`config.mk`:
```
export PLATFORM = ihp-sg13g2
export DESIGN_NAME = usb_send_data
export DESIGN_NICKNAME = d
export VERILOG_FILES = /design/src/rtl/usb_pkg.sv /design/src/rtl/usb_stuff_nrzi.sv /design/src/rtl/usb_send_data.sv
export SDC_FILE = /design/constraint.sdc
export NUM_CORES = 1
export LEC_CHECK = 0
export BUFFER_PORTS_ARGS = -buffer_cell sg13g2_buf_2
export CELL_PAD_IN_SITES_DETAIL_PLACEMENT = 0
export CELL_PAD_IN_SITES_GLOBAL_PLACEMENT = 1
export CORE_MARGIN = 20
export CORE_UTILIZATION = 40
export DETAILED_ROUTE_END_ITERATION = 6
export PLACE_DENSITY_LB_ADDON = 0.15
export SLEW_MARGIN = 10
export SYNTH_ARGS = -nofsm -noshare
export SYNTH_HDL_FRONTEND = slang
export SYNTH_SLANG_ARGS = --single-unit
```
`constraint.sdc`:
```
create_clock -name clk -period 2.5 [get_ports clk]
set_clock_uncertainty 0.15 [all_clocks]
set_input_delay 0.5 -clock clk [delete_from_list [all_inputs] [get_ports clk]]
set_output_delay 0.5 -clock clk [all_outputs]
set_load 0.01 [all_outputs]
```
`src/rtl/usb_pkg.sv`:
```
// Shared types and constants for the USB bit-level transmitter.
package usb_pkg;

  typedef enum logic [2:0] {
    ST_IDLE,
    ST_SYNC,
    ST_PID,
    ST_DATA,
    ST_CRC,
    ST_EOP
  } state_e;

  // Packet header captured when a send request is accepted
  typedef struct packed {
    logic [3:0] pid;
    logic       has_data;
  } pkt_hdr_t;

  localparam int unsigned DATA_W    = 64;
  localparam int unsigned CRC_W     = 16;
  localparam int unsigned CNT_W     = 7;
  localparam int unsigned ONES_W    = 3;
  localparam int unsigned STUFF_RUN = 6;

  localparam logic [7:0]  SYNC_PATTERN   = 8'b1000_0000;
  localparam logic [15:0] CRC16_POLY     = 16'h8005;
  localparam logic [15:0] CRC16_INIT     = 16'hFFFF;
  localparam logic [15:0] CRC16_RESIDUAL = 16'h800D;

  // {dp,dm} line-state encodings
  localparam logic [1:0] LINE_J   = 2'b10;
  localparam logic [1:0] LINE_K   = 2'b01;
  localparam logic [1:0] LINE_SE0 = 2'b00;

  // One serial CRC16 step, payload bits fed LSB first
  function automatic logic [15:0] crc16_next(input logic [15:0] crc, input logic bit_in);
    crc16_next = {crc[14:0], 1'b0} ^ ((crc[15] ^ bit_in) ? CRC16_POLY : 16'h0000);
  endfunction

endpackage

```
`src/rtl/usb_stuff_nrzi.sv`:
```
// Bit stuffer and NRZI line encoder; stalls the sender while a stuff bit goes out.
module usb_stuff_nrzi
  import usb_pkg::*;
(
  input  logic clk,
  input  logic rst_L,
  input  logic raw_bit,
  input  logic valid,
  input  logic eop_sel,
  output logic dp,
  output logic dm,
  output logic pause_c
);

  logic [ONES_W-1:0] ones_cnt, ones_nxt;
  logic              line_k, line_k_nxt;
  logic              eop_emit;
  logic [1:0]        line_nxt;

  // A full run of ones forces a stuff bit ahead of whatever is presented
  assign pause_c = valid && (ones_cnt == ONES_W'(STUFF_RUN));

  always_comb begin
    ones_nxt   = '0;
    line_k_nxt = 1'b0;
    eop_emit   = 1'b0;
    if (valid) begin
      if (pause_c) begin
        line_k_nxt = ~line_k;
      end else if (eop_sel) begin
        eop_emit = 1'b1;
      end else if (raw_bit) begin
        ones_nxt   = ones_cnt + ONES_W'(1);
        line_k_nxt = line_k;
      end else begin
        line_k_nxt = ~line_k;
      end
    end
    if (eop_emit) begin
      line_nxt = raw_bit ? LINE_J : LINE_SE0;
    end else begin
      line_nxt = line_k_nxt ? LINE_K : LINE_J;
    end
  end

  always_ff @(posedge clk or negedge rst_L) begin
    if (!rst_L) begin
      ones_cnt <= '0;
      line_k   <= 1'b0;
      dp       <= LINE_J[1];
      dm       <= LINE_J[0];
    end else begin
      ones_cnt <= ones_nxt;
      line_k   <= line_k_nxt;
      dp       <= line_nxt[1];
      dm       <= line_nxt[0];
    end
  end

endmodule

```
`src/rtl/usb_send_data.sv`:
```
// USB packet transmitter: SYNC, PID, optional 64-bit payload with CRC16, EOP.
module usb_send_data
  import usb_pkg::*;
(
  input  logic              clk,
  input  logic              rst_L,
  input  logic              start,
  input  logic [3:0]        pid,
  input  logic              has_data,
  input  logic [DATA_W-1:0] data,
  output logic              dp_out,
  output logic              dm_out,
  output logic              bus_en,
  output logic              busy,
  output logic              done
);

  state_e            state_q, state_d;
  logic [CNT_W-1:0]  cnt_q, cnt_d;
  pkt_hdr_t          hdr_q, hdr_d;
  logic [DATA_W-1:0] data_q, data_d;
  logic [CRC_W-1:0]  crc_q, crc_d;
  logic              bus_en_d, busy_d, done_d;
  logic              raw_bit_c, valid_c, eop_sel_c, pause_c;
  logic [7:0]        pid_byte;
  logic [3:0]        crc_idx;

  assign pid_byte = {~hdr_q.pid, hdr_q.pid};

  always_ff @(posedge clk or negedge rst_L) begin
    if (!rst_L) begin
      state_q <= ST_IDLE;
      cnt_q   <= '0;
      hdr_q   <= '0;
      data_q  <= '0;
      crc_q   <= CRC16_INIT;
      bus_en  <= 1'b0;
      busy    <= 1'b0;
      done    <= 1'b0;
    end else begin
      state_q <= state_d;
      cnt_q   <= cnt_d;
      hdr_q   <= hdr_d;
      data_q  <= data_d;
      crc_q   <= crc_d;
      bus_en  <= bus_en_d;
      busy    <= busy_d;
      done    <= done_d;
    end
  end

  // Next state and the raw bit presented to the line encoder this cycle
  always_comb begin
    state_d   = state_q;
    cnt_d     = cnt_q;
    hdr_d     = hdr_q;
    data_d    = data_q;
    crc_d     = crc_q;
    raw_bit_c = 1'b0;
    valid_c   = 1'b0;
    eop_sel_c = 1'b0;
    done_d    = 1'b0;
    crc_idx   = 4'(CRC_W - 1) - cnt_q[3:0];

    case (state_q)
      ST_IDLE: begin
        // First SYNC bit leaves on the accepting edge
        if (start) begin
          hdr_d.pid      = pid;
          hdr_d.has_data = has_data;
          data_d         = data;
          crc_d          = CRC16_INIT;
          valid_c        = 1'b1;
          raw_bit_c      = SYNC_PATTERN[0];
          state_d        = ST_SYNC;
          cnt_d          = CNT_W'(1);
        end
      end

      ST_SYNC: begin
        valid_c   = 1'b1;
        raw_bit_c = SYNC_PATTERN[cnt_q[2:0]];
        if (!pause_c) begin
          if (cnt_q == CNT_W'(7)) begin
            state_d = ST_PID;
            cnt_d   = '0;
          end else begin
            cnt_d = cnt_q + CNT_W'(1);
          end
        end
      end

      ST_PID: begin
        valid_c   = 1'b1;
        raw_bit_c = pid_byte[cnt_q[2:0]];
        if (!pause_c) begin
          if (cnt_q == CNT_W'(7)) begin
            cnt_d = '0;
            if (hdr_q.has_data) begin
              state_d = ST_DATA;
              crc_d   = CRC16_INIT;
            end else begin
              state_d = ST_EOP;
            end
          end else begin
            cnt_d = cnt_q + CNT_W'(1);
          end
        end
      end

      ST_DATA: begin
        valid_c   = 1'b1;
        raw_bit_c = data_q[0];
        if (!pause_c) begin
          data_d = data_q >> 1;
          crc_d  = crc16_next(crc_q, data_q[0]);
          if (cnt_q == CNT_W'(DATA_W - 1)) begin
            state_d = ST_CRC;
            cnt_d   = '0;
          end else begin
            cnt_d = cnt_q + CNT_W'(1);
          end
        end
      end

      ST_CRC: begin
        valid_c   = 1'b1;
        raw_bit_c = ~crc_q[crc_idx];
        if (!pause_c) begin
          if (cnt_q == CNT_W'(CRC_W - 1)) begin
            state_d = ST_EOP;
            cnt_d   = '0;
          end else begin
            cnt_d = cnt_q + CNT_W'(1);
          end
        end
      end

      ST_EOP: begin
        // Counts 0..2 drive SE0, SE0, J; count 3 is the done cycle, start still ignored
        if (cnt_q < CNT_W'(3)) begin
          valid_c   = 1'b1;
          eop_sel_c = 1'b1;
          raw_bit_c = (cnt_q == CNT_W'(2));
          if (!pause_c) begin
            cnt_d  = cnt_q + CNT_W'(1);
            done_d = (cnt_q == CNT_W'(2));
          end
        end else begin
          state_d = ST_IDLE;
          cnt_d   = '0;
        end
      end

      default: begin
        state_d = ST_IDLE;
        cnt_d   = '0;
      end
    endcase

    bus_en_d = valid_c;
    busy_d   = valid_c;
  end

  usb_stuff_nrzi u_stuff_nrzi (
    .clk     (clk),
    .rst_L   (rst_L),
    .raw_bit (raw_bit_c),
    .valid   (valid_c),
    .eop_sel (eop_sel_c),
    .dp      (dp_out),
    .dm      (dm_out),
    .pause_c (pause_c)
  );

endmodule

```
==> results of run 1 <==
[registers in the layout, summed over array words and instances (netlist names)]
signal and cells:
u_stuff_nrzi.dp 1, done 1, hdr_q 5, cnt_q 7
state_q 3, u_stuff_nrzi.dm 1, crc_q 16, busy 1
u_stuff_nrzi.ones_cnt 3, data_q 64
[cell usage in the layout, fill, tap and decap left out, types with 2 or more instances in the layout]
cell type  netlist  routed
mux2_1           7       7
and2_1          67      67
xnor2_1          4       4
nand3b_1         3       3
mux4_1           3       3
dfrbpq_1       102     102
nor2_1          72      72
nor4_1           5       5
nand4_1          8       8
xor2_1           2       2
buf_2            6      82
and4_1           3       3
buf_1           31      77
a21oi_1        145     145
a21o_1           8       8
nor2_2           2       2
and3_1           2       2
o21ai_1         37      37
or2_1            6       6
nand3_1          8       8
inv_1            9      19
buf_16           2      16
a221oi_1         3       3
nor4_2           2       2
nor2b_1         11      11
nand2b_1         4       4
buf_4            3       2
nand2_1         41      41
nor3_1           8       8
[cell type report]
cell class	instances	area, um2	share of cell area [%]
clock buffer	17	749	6.53
clock inverter	10	54.4	0.474
inverter	10	56.2	0.490
multi-input combinational	457	4280	37.3
sequential	102	5000	43.6
timing repair buffer	161	1330	11.6
[through the flow]
| step | utilization [%] | cells | setup slack [ns] | total power (uW) | cell area [um2] |
|---|---|---|---|---|---|
| after floorplan | - | 623 | 0.957 | 2180 | 10000 |
| after global placement | 43.6 | 730 | 0.592 | 2250 | 10700 |
| final | 46.9 | 757 | 0.679 | 3700 | 11500 |
| after CTS | 46.9 | 757 | 0.688 | 3730 | 11500 |
| after global routing | 46.9 | 757 | 0.515 | 3790 | 11500 |
| after detailed placement | 43.6 | 730 | 0.583 | 2250 | 10700 |
[power breakdown]
part           switching [uW]  total (uW)  internal [uW]
clock                     497        1470            970
sequential                  0        2150           2150
combinational            43.1        86.0           42.8
total                     541        3700           3160
[final timing paths]
| check | startpoint | end | slack (ns) | cells after the start |
|---|---|---|---|---|
| min in group asynchronous | rst_L | data_q[43] | 0.32 | 1 |
| max reg2reg | state_q[0] | crc_q[11] | 0.68 | 8 |
| max in group asynchronous | rst_L | u_stuff_nrzi.ones_cnt[0] | 1.26 | 4 |
| min reg2reg | data_q[7] | data_q[7] | 0.15 | 2 |
| max | state_q[0] | crc_q[11] | 0.68 | 8 |
| min | data_q[7] | data_q[7] | 0.15 | 2 |
[critical path: cells and delay by family (launching register included)]
| kind | cells | cell delay, ns |
|---|---|---|
| buf+inv | 3 | 0.49 |
| simple gates | 2 | 0.43 |
| compound gates | 3 | 0.38 |
| flops | 1 | 0.24 |
[per-layer routing]
layer	part of all wire, %	up-vias
Metal1	-	2467
Metal3	45	59
Metal5	0	-
Metal4	1.5	0
Metal2	54	2081
[cells by family (layout without fill, tap and decap cells)]
logic type	Yosys count	in the layout	synth area share [%]
AO/OA/AOI/OAI	195	195	18.2
multiplexers	11	11	2.60
buffers and inverters	64	198	7.50
flip-flops	102	102	49.8
XOR/XNOR	6	6	0.868
AND/OR/NAND/NOR	245	245	21.1
==> results.md, run 1 <==
* I/O pins at 77
* Max-Cap Viols at 0
* Fmax at between 500 and 600 MHz
* Final critical-path required period at around 1.8 ns
* Worst Path Arrival at 1.84 ns
* Most instantiated library cell after synthesis: a21oi_1
* Initial DRC Count at roughly 230
* Metal4 routed WL at about 280 um
* CTS tree: built
* # fillers at roughly 1500
* Cts repair resizes at 0
* Die height at a little under 200 um
* CTS Hold Bufs at 0
* Synth Net Count at around 700
* Final setup viols at 0
* WL/cell at 25.1 um
* GPL Wtd Cong at between 0.5 and 0.6
* Sequential fraction of the synthesis area at around half
* Ys flop type: dfrbpq_1
* Metal4 GRT Util at 0%
* Vias in the first global route at between 4000 and 5000
* Routed wl Metal3 at 8520 um
* Crit-path max cell delay at roughly 0.24 ns
* Max-slew headroom at a little under nine tenths
* CTS buffer count at 17
* Post-synth top area share at between 40% and 50%
* Period Utilization, post-route at about 73%
* Final nets at 821
* DR vias at 4607
* Crit-path most repeated cell: buf_1
* Worst path required time at roughly 2.5 ns
* RSZ-0062 raised after global routing: no
* Violations in the final reports: max-fanout violations
* Synth area leader: dfrbpq_1
* Hold Path Class: register to register
* Worst skew pair latency at ~0.3 ns
* Final hold viol count at 0
* Worst path slowest cell: dfrbpq_1
* Average size of a mapped cell at around 16 um2
* CTS max path bufs at 2
* CP Capture Type: register
* Initial Util at about two fifths
* Vias per inst at 6.09
* Initial antenna violation count at 0
* Synthesized instance count at 623
* Row cnt at between 40 and 50
* Clk slew on worst S/H paths at approximately 0.030 ns
* Largest net degree at the start of global routing at 17
* GRT busiest layer: Metal2
* Worst vdd ir at approximately 4200 uV
* Worst slew pin tran at 0.366 ns
* Die Wd at 198 um
* Post-Route WL at 19000 um
* Leakage power at around 0.9 uW
* Setup bufs post-CTS at 0
* Drc violations at 0
* Clock Tree Root: buf_8
* Grt ovf at 0
* CP Cell Sequence: buf_1 -> nor4_1 -> a21oi_1 -> o21ai_1 -> nand3_1 -> buf_1 -> buf_1 -> o21ai_1
* Area grow syn2layout at 14.3%
* H-tree levels at 4
* Worst setup path class: register to register
* Hold_ws at approximately 0.15 ns
* Synth Register Bits at between 100 and 150
* PD cells at roughly 320 nW/um2
* Cell Area, Synth at approximately 10000 um2
* Post-synth top cells: a21oi_1 (145), dfrbpq_1 (102), nor2_1 (72)
* Tap cells at 0
* Antenna Nets Post-Route at 0
* Critical path launch point type: register
* Core Footprint at approximately 24000 um2
* Status: finished, violations left
* Crit path max fanout at 8
* Post-synthesis cell type count at 37
* DP HPWL at 14700 um
* DRT Pass-1 Iters at 4
* TNS Setup at 0 ns
* Layout cell share with drive strength beyond 1 at about 15%
* Gr usage total at around 6.7%
* First-pass GRT wire length at slightly above 30000 um
* Die ar. at 39400 um2
* Metal3 Use GR at a little over a tenth
* Clock Sinks at between 100 and 150
* Slew Viols, Final at 0
* Synth area leaders: dfrbpq_1 (50%), a21oi_1 (13%), and2_1 (6.1%), nor2_1 (5.2%), o21ai_1 (3.3%)
* N_diodes at 0
* Synth warnings at 1
* # port buffers at 76
* GR Util Metal2 at between 15 and 20%
* WL Metal2 at between 10000 and 15000 um
* Max-fanout violation count at 1
Power figures use the tool's default switching activity.
==> inputs of run 2 (changes only) <==
- ABC_AREA: not set -> 1
- clock period: 2.5 -> 1.8 ns (I/O delays scaled with it)
==> run 2 against run 1 <==
  * The run still ends with max-fanout violations unresolved
  * Synthesized cell count rose by 9.8%
  * Critical path depth rose by 6
  * Synthesized area grew 4.1%
  * Cell count grew 12%
  * Sequential power increased by 110%
  * Routed wire length fell by 3.0%
  * Hold slack got worse by 0.070 ns
  * Combinational power rose to 39 times the previous value
  * Critical path type unchanged
  * Largest cell class unchanged
==> results.md, run 2 <==
* CTS tree: built (unchanged)
* RR Endpoint: data_q[62] (was crc_q[11])
* Clk slew on worst S/H paths at 0.03 ns (about the same)
* Worst path slowest cell: dfrbpq_2 (was dfrbpq_1)
* Register area at 5000 um2 (about the same)
* Setup crit start: state_q[0] (unchanged)
* Vias in the first global route at 4969 (was 4811)
* Average size of a mapped cell at 15.3 um2 (was 16.1 um2)
* Multi-input logic area at 4020 um2 (was 4280 um2)
* Crit path depth at 14 (was 8)
* Largest family of logic cells by synthesized area: simple AND/OR/NAND/NOR gates (unchanged)
* Most instantiated library cell after synthesis: o21ai_1 (was a21oi_1)
* TNS Setup at 0 ns (unchanged)
* Final nets at 914 (was 821)
* Worst setup path class: register to register (unchanged)
* Mux cell area share after synthesis at 0.695% (was 2.60%)
* Largest net degree at the start of global routing at 17 (unchanged)
* GR Util Metal2 at 14.9% (was 16.8%)
* Initial antenna violation count at 0 (unchanged)
* N_diodes at 0 (unchanged)
* Post-synth top cells: o21ai_1 (157), nand2_1 (133), dfrbpq_1 (102) (was a21oi_1 (145), dfrbpq_1 (102), nor2_1 (72))
* RSZ-0062 raised after global routing: yes (was no)
* XOR/XNOR share of the synthesized area at 0.278% (was 0.868%)
* # fillers at 1608 (was 1479)
* Synth warnings at 1 (unchanged)
* Final critical-path required period at 1.68 ns (was 1.82 ns)
* Synth Register Bits at 102 (unchanged)
* Crit-path max cell delay at 0.20 ns (was 0.24 ns)
* CTS Hold Bufs at 0 (unchanged)
* Crit-path most repeated cell: nand2_2 (was buf_1)
* Gr usage total at 6.17% (was 6.70%)
* Initial Util at 40.8% (was 41.0%)
* Largest register FFs at 64 (unchanged)
* Worst slew pin tran at 0.233 ns (was 0.366 ns)
* DRT Pass-1 Iters at 4 (unchanged)
* End of the worst hold path: hdr_q[1] (was data_q[7])
* Period Utilization, post-route at 93.2% (was 72.8%)
* Worst hold stages at 3 (was 2)
* Violations in the final reports: max-fanout violations (unchanged)
* CTS buffer count at 17 (unchanged)
* CP Capture Type: register (unchanged)
* Reg2reg setup slack at 0.12 ns (was 0.68 ns)
* Die Wd at 202 um (was 198 um)
* Most frequent cells in the layout: o21ai_1 (157), nand2_1 (133), inv_1 (101) (was a21oi_1 (145), dfrbpq_1 (102), buf_2 (82))
* Crit path max fanout at 8 (unchanged)
* Max-Cap Viols at 0 (unchanged)
* GRT busiest layer: Metal2 (unchanged)
* DP HPWL at 14600 um (was 14700 um)
* Slew Viols, Final at 0 (unchanged)
* Worst vdd ir at 15100 uV (was 4180 uV)
* Critical path launch point type: register (unchanged)
* Synth area leader: dfrbpq_1 (unchanged)
* Final hold viol count at 0 (unchanged)
* Worst path required time at 1.82 ns (was 2.52 ns)
* Post-Route WL at 18500 um (was 19000 um)
* Row cnt at 42 (was 41)
* Most flop-heavy register: data_q (unchanged)
* Core Footprint at 25600 um2 (was 24500 um2)
* Regs by FF count: data_q: 64 flops, crc_q: 16 flops, cnt_q: 7 flops (unchanged)
* # port buffers at 76 (unchanged)
* Buf/Inv on CP at 4 (was 3)
* Status: finished, violations left (unchanged)
* Vias per inst at 5.53 (was 6.09)
* Die height at 202 um (was 198 um)
* Tap cells at 0 (unchanged)
* Worst skew pair latency at 0.30 ns (about the same)
* Grt ovf at 0 (unchanged)
* Clock Tree Root: buf_8 (unchanged)
* Metal3 Use GR at 10.3% (was 10.7%)
* Antenna Nets Post-Route at 0 (unchanged)
* WL/cell at 21.7 um (was 25.1 um)
* Setup WS pre-CTS at -0.00279 ns (was 0.583 ns)
* Register-to-Register Path Depth at 14 (was 8)
* Area grow syn2layout at 14.9% (was 14.3%)
* Hold_sp: pid[0] (was data_q[7])
* Post-layout util at 46.9% (about the same)
* Drc violations at 0 (unchanged)
* Simple-gate portion of the synthesized area at 21.7% (was 21.1%)
* Leakage power at 0.906 uW (was 0.875 uW)
* Final worst slack at 0.122 ns (was 0.679 ns)
* Die ar. at 40600 um2 (was 39400 um2)
* PD cells at 829 nW/um2 (was 323 nW/um2)
* Initial DRC Count at 177 (was 232)
* CTS max path bufs at 2 (unchanged)
* Fmax at 596 MHz (was 549 MHz)
* Synth Net Count at 756 (was 695)
* Commonest non-fill, non-tap cell in the layout: o21ai_1 (was a21oi_1)
* Final Power at 9950 uW (was 3700 uW)
* Post-synth top area share at 47.8% (was 49.8%)
* Worst Path Arrival at 1.70 ns (was 1.84 ns)
* Ys flop type: dfrbpq_1 (unchanged)
* H-tree levels at 4 (unchanged)
* Synth area leaders: dfrbpq_1 (48%), o21ai_1 (14%), nand2_1 (9.2%), nand2_2 (6.8%), buf_16 (6.1%) (was dfrbpq_1 (50%), a21oi_1 (13%), and2_1 (6.1%), nor2_1 (5.2%), o21ai_1 (3.3%))
* CP top delay family: simple AND/OR/NAND/NOR gates (was buffers and inverters)
* RR Startpoint: state_q[0] (unchanged)
* Hold Path Class: input port to register (was register to register)
* GPL Wtd Cong at 0.532 (was 0.521)
* Cell Area, Synth at 10400 um2 (was 10000 um2)
* DR vias at 4697 (was 4607)
* Post-synthesis cell type count at 26 (was 37)
* Post-synthesis compound-gate area fraction at 15.7% (was 18.2%)
* CP Cell Sequence: inv_2 -> nor2_2 -> nand2_2 -> nand3_1 -> nor2_2 -> nand3_1 -> nand2_2 -> o21ai_1 -> a21oi_2 -> buf_8 -> buf_4 -> buf_4 -> nand2_2 -> o21ai_1 (was buf_1 -> nor4_1 -> a21oi_1 -> o21ai_1 -> nand3_1 -> buf_1 -> buf_1 -> o21ai_1)
* Clock Sinks at 102 (unchanged)
* Synthesized instance count at 684 (was 623)
* Max-slew headroom at 90.7% (was 85.4%)
* Sequential fraction of the synthesis area at 47.8% (was 49.8%)
* Metal4 GRT Util at 0% (unchanged)
* Final setup viols at 0 (unchanged)
* Layout cell share with drive strength beyond 1 at 25.4% (was 14.5%)
* First-pass GRT wire length at 29700 um (was 30400 um)
* I/O pins at 77 (unchanged)
* Max-fanout violation count at 1 (unchanged)
[run 2: changes by cell type after synthesis, sizes merged, moves of 8 or more]
cell	previous run	this run
a21o	8	0
a21oi	146	19
and2	67	1
buf	54	36
inv	10	98
nand2	42	198
nand3	8	23
nand4	8	0
nor2	74	25
nor2b	11	3
o21ai	37	157
[run 2: logic make-up after synthesis]
family | Yosys count
buffers and inverters | 134
xor gates and xnor gates | 2
and+or+nand+nor | 263
AOI/OAI and AO/OA | 179
DFF | 102
muxes | 4
[run 2: layout make-up]
type	count	area share, %
clock buffers	17	6.24
clock inverters	10	0.453
inverters	98	4.61
multi-input cells	448	33.5
flip-flops and latches	102	41.7
repair buffers	175	13.6
[run 2: metal layers]
metal | routed length [um] | up-vias
Metal1 | - | 2583
Metal4 | 131 | 0
Metal3 | 8260 | 34
Metal2 | 10100 | 2080
Metal5 | 0 | -
[run 2: stage by stage]
stage / cells / hold WS, ns / cell area (um2)
after floorplan: 684 / 0.117 / 10400
after global placement: 813 / 0.130 / 11000
after detailed placement: 815 / 0.135 / 11000
after CTS: 842 / 0.0581 / 11800
after global routing: 850 / 0.0553 / 12000
final: 850 / 0.0800 / 12000
[run 2: power by group]
group	internal [uW]	switching [uW]	total (uW)
logic	1380	1980	3360
clock network	1350	679	2030
registers	4370	197	4570
total	7100	2850	9950
[run 2: worst reg2reg max path, delay by kind of cell, from the launching register on]
family	cells	stage delay [ns]
AND/OR/NAND/NOR	7	0.53
buffers and inverters	4	0.39
AO/OA/AOI/OAI	3	0.26
flip-flops	1	0.20
[run 2: how the worst max path moves through the flow]
stage | to | slack, ns
CTS | data_q[63] | 0.02
detailed placement | data_q[22] | -0.003
finish | data_q[62] | 0.12
floorplan | data_q[53] | 0.21
global route | data_q[33] | -0.02
global placement | data_q[20] | 0.05
[run 2: what timing repair did]
item,CTS,global route
gates resized for setup,2,34
pin swaps,1,6
endpoints found under the setup margin,5,76
setup buffers,0,8
==> inputs of run 3 (changes only) <==
- SYNTH_HIERARCHICAL: not set -> 1
==> run 3 against run 2 <==
  * Largest power group unchanged
  * Global-route usage rose by 0.054 points
  * The flow still finishes with violations (max-fanout violations)
  * Worst setup slack got worse by 0.095 ns
  * Largest cell class unchanged
  * Combinational power increased by 22%
  * Via count increased by 3.5%
  * Critical path type unchanged
==> results.md, run 3 <==
* Grt ovf at 0 (unchanged)
* Most instantiated library cell after synthesis: nand2_1 (was o21ai_1)
* RSZ-0062 raised after global routing: yes (unchanged)
* Synth area leaders: dfrbpq_1 (47%), o21ai_1 (13%), nand2_1 (11%), nand2_2 (7.0%), buf_16 (5.9%) (was dfrbpq_1 (48%), o21ai_1 (14%), nand2_1 (9.2%), nand2_2 (6.8%), buf_16 (6.1%))
* Post-DP Area at 11500 um2 (was 11000 um2)
* Largest register FFs at 64 (unchanged)
* Drc violations at 0 (unchanged)
* Clk slew on worst S/H paths at 0.03 ns (about the same)
* PD cells at 837 nW/um2 (was 829 nW/um2)
* Antenna Nets Post-Route at 0 (unchanged)
* Worst vdd ir at 22000 uV (was 15100 uV)
* Post-synthesis cell type count at 29 (was 26)
* Hold Path Class: input port to register (unchanged)
* Max-Cap Viols at 0 (unchanged)
* Sequential fraction of the synthesis area at 46.7% (was 47.8%)
* Final nets at 961 (was 914)
* CTS tree: built (unchanged)
* Crit-path most repeated cell: inv_2 (was nand2_2)
* Fmax at 564 MHz (was 596 MHz)
* Worst Path Arrival at 1.79 ns (was 1.70 ns)
* Initial antenna violation count at 0 (unchanged)
* Max-slew headroom at 90.9% (was 90.7%)
* Synth area leader: dfrbpq_1 (unchanged)
* Hold_ws at 0.0841 ns (was 0.0800 ns)
* Final hold viol count at 0 (unchanged)
* CP top delay family: buffers and inverters (was simple AND/OR/NAND/NOR gates)
* Layout cell share with drive strength beyond 1 at 26.6% (was 25.4%)
* Die height at 203 um (was 202 um)
* Regs by FF count: data_q: 64 flops, crc_q: 16 flops, cnt_q: 7 flops (unchanged)
* First-pass GRT wire length at 30400 um (was 29700 um)
* Status: finished, violations left (unchanged)
* Die ar. at 41400 um2 (was 40600 um2)
* Slew Viols, Final at 0 (unchanged)
* Crit-path max cell delay at 0.20 ns (about the same)
* Period Utilization, post-route at 98.5% (was 93.2%)
* CTS max path bufs at 2 (unchanged)
* Gr usage total at 6.22% (was 6.17%)
* Synthesized instance count at 706 (was 684)
* Clock Sinks at 102 (unchanged)
* CTS buffer count at 17 (unchanged)
* Critical path launch point type: register (unchanged)
* Worst path slowest cell: dfrbpq_2 (unchanged)
* Buf/Inv on CP at 8 (was 4)
* Tap cells at 0 (unchanged)
* CP Capture Type: register (unchanged)
* Leakage power at 0.890 uW (was 0.906 uW)
* Most flop-heavy register: data_q (unchanged)
* I/O pins at 77 (unchanged)
* Max-fanout violation count at 1 (unchanged)
* Final Cell Area at 12800 um2 (was 12000 um2)
* Worst slew pin tran at 0.228 ns (was 0.233 ns)
* Average size of a mapped cell at 15.1 um2 (was 15.3 um2)
* Register area at 5000 um2 (unchanged)
* Area grow syn2layout at 19.9% (was 14.9%)
* Largest net degree at the start of global routing at 17 (unchanged)
* Initial DRC Count at 132 (was 177)
* Post-synth top cells: nand2_1 (155), o21ai_1 (151), dfrbpq_1 (102) (was o21ai_1 (157), nand2_1 (133), dfrbpq_1 (102))
* DRT Pass-1 Iters at 4 (unchanged)
* Synth warnings at 4 (was 1)
* Worst path required time at 1.82 ns (about the same)
* Post-synth top area share at 46.7% (was 47.8%)
* Ys flop type: dfrbpq_1 (unchanged)
* Clock Tree Root: buf_8 (unchanged)
* Commonest non-fill, non-tap cell in the layout: o21ai_1 (unchanged)
* CP Cell Sequence: inv_4 -> buf_8 -> nor3_2 -> nand4_1 -> nand3_1 -> nand2_2 -> inv_2 -> nand2_2 -> inv_2 -> inv_2 -> o21ai_1 -> a21oi_2 -> buf_8 -> buf_2 -> buf_4 -> o21ai_1 (was inv_2 -> nor2_2 -> nand2_2 -> nand3_1 -> nor2_2 -> nand3_1 -> nand2_2 -> o21ai_1 -> a21oi_2 -> buf_8 -> buf_4 -> buf_4 -> nand2_2 -> o21ai_1)
* Die Wd at 203 um (was 202 um)
* Violations in the final reports: max-fanout violations (unchanged)
* Worst setup path class: register to register (unchanged)
* Initial Util at 41.3% (was 40.8%)
* Synth Register Bits at 102 (unchanged)
* Final critical-path required period at 1.77 ns (was 1.68 ns)
* Multi-input logic area at 4280 um2 (was 4020 um2)
* Core Footprint at 25900 um2 (was 25600 um2)
* N_diodes at 0 (unchanged)
* WL/cell at 21.1 um (was 21.7 um)
* # port buffers at 76 (unchanged)
* Synth Net Count at 778 (was 756)
* Final setup viols at 0 (unchanged)
* DP HPWL at 14800 um (was 14600 um)
* Vias in the first global route at 5133 (was 4969)
* Vias per inst at 5.39 (was 5.53)
* H-tree levels at 4 (unchanged)
* DR vias at 4863 (was 4697)
* Row cnt at 42 (unchanged)
* # fillers at 1601 (was 1608)
* GPL Wtd Cong at 0.519 (was 0.532)
* Crit path max fanout at 5 (was 8)
* Post-Route WL at 19100 um (was 18500 um)
* Most frequent cells in the layout: o21ai_1 (151), nand2_1 (141), dfrbpq_1 (99) (was o21ai_1 (157), nand2_1 (133), inv_1 (101))
* Worst skew pair latency at 0.30 ns (about the same)
* Post-layout util at 49.5% (was 46.9%)
* Cell Area, Synth at 10700 um2 (was 10400 um2)
run 3: cell types whose count changed after synthesis, sizes merged, moves of 2 or more:
| cell | before | now |
|---|---|---|
| nand4 | 0 | 5 |
| xor2 | 1 | 3 |
| nand2 | 198 | 224 |
| nor3 | 6 | 9 |
| nand3 | 23 | 16 |
| o21ai | 157 | 151 |
| xnor2 | 1 | 3 |
| nor2 | 25 | 27 |
| inv | 98 | 93 |
| buf | 36 | 41 |
| a21oi | 19 | 16 |
run 3: kinds of logic (layout without fill, tap and decap cells):
logic type | after synthesis | after routing | share of synthesized area (%)
AO/OA/AOI/OAI | 170 | 170 | 14.6
XOR/XNOR | 6 | 6 | 0.815
buffers and inverters | 134 | 330 | 14.0
flip-flops | 102 | 102 | 46.7
multiplexers | 4 | 4 | 0.679
AND/OR/NAND/NOR | 290 | 290 | 23.2
run 3: final timing paths:
check	to	cells past startpoint	start	slack (ns)
setup / recovery	data_q[35]	16	state_q[2]	0.03
hold / removal	data_q[63]	3	data[63]	0.08
setup reg to reg	data_q[35]	16	state_q[2]	0.03
hold reg to reg	u_stuff_nrzi/ones_cnt[0]	1	u_stuff_nrzi/ones_cnt[0]	0.15
max in group asynchronous	hdr_q[4]	3	rst_L	0.89
min in group asynchronous	data_q[26]	2	rst_L	0.25
run 3: metal layers:
metal   share of wire (%)  vias to the layer above  GRT usage [%]  wire length (um)
Metal1                  -                     2721              -                 -
Metal2                 54                     2106           14.8             10300
Metal3                 45                       34           10.5              8650
Metal4               0.76                        2              0               145
Metal5              0.016                        -              0                 3
run 3: through the flow:
stage / power [uW] / setup slack (ns) / instances / setup TNS [ns]
after floorplan: 7740 / 0.00745 / 706 / 0
after global placement: 7950 / -0.0232 / 850 / -0.123
after detailed placement: 8030 / -0.0772 / 850 / -1.53
after CTS: 10200 / -0.00166 / 885 / -0.00325
after global routing: 11400 / -0.126 / 902 / -6.71
final: 10700 / 0.0279 / 902 / 0
run 3: worst reg2reg max path, delay by kind of cell, from the launching register on:
kind / cells / stage delay, ns
AOI/OAI and AO/OA: 3 / 0.30
buffers and inverters: 8 / 0.52
DFF: 1 / 0.20
and+or+nand+nor: 5 / 0.47
run 3: layout make-up:
cell class / count / area share [%]
flip-flops and latches: 102 / 39.0
clock buffers: 22 / 6.13
repair buffers: 205 / 16.9
multi-input cells: 470 / 33.4
inverters: 93 / 4.11
clock inverters: 10 / 0.425
run 3: repair_timing:
item / in CTS / in global routing
setup buffers: 3 / 18
endpoints found under the setup margin: 58 / 83
resized for setup: 5 / 52
hold endpoints to repair: 0 / 0
hold buffers: 0 / 0
pin swaps: 2 / 19
run 3: power by group:
| part | switching, uW | internal [uW] | total [uW] |
|---|---|---|---|
| clock network | 693 | 1380 | 2070 |
| logic | 2180 | 1920 | 4100 |
| registers | 187 | 4370 | 4560 |
| total | 3060 | 7670 | 10700 |
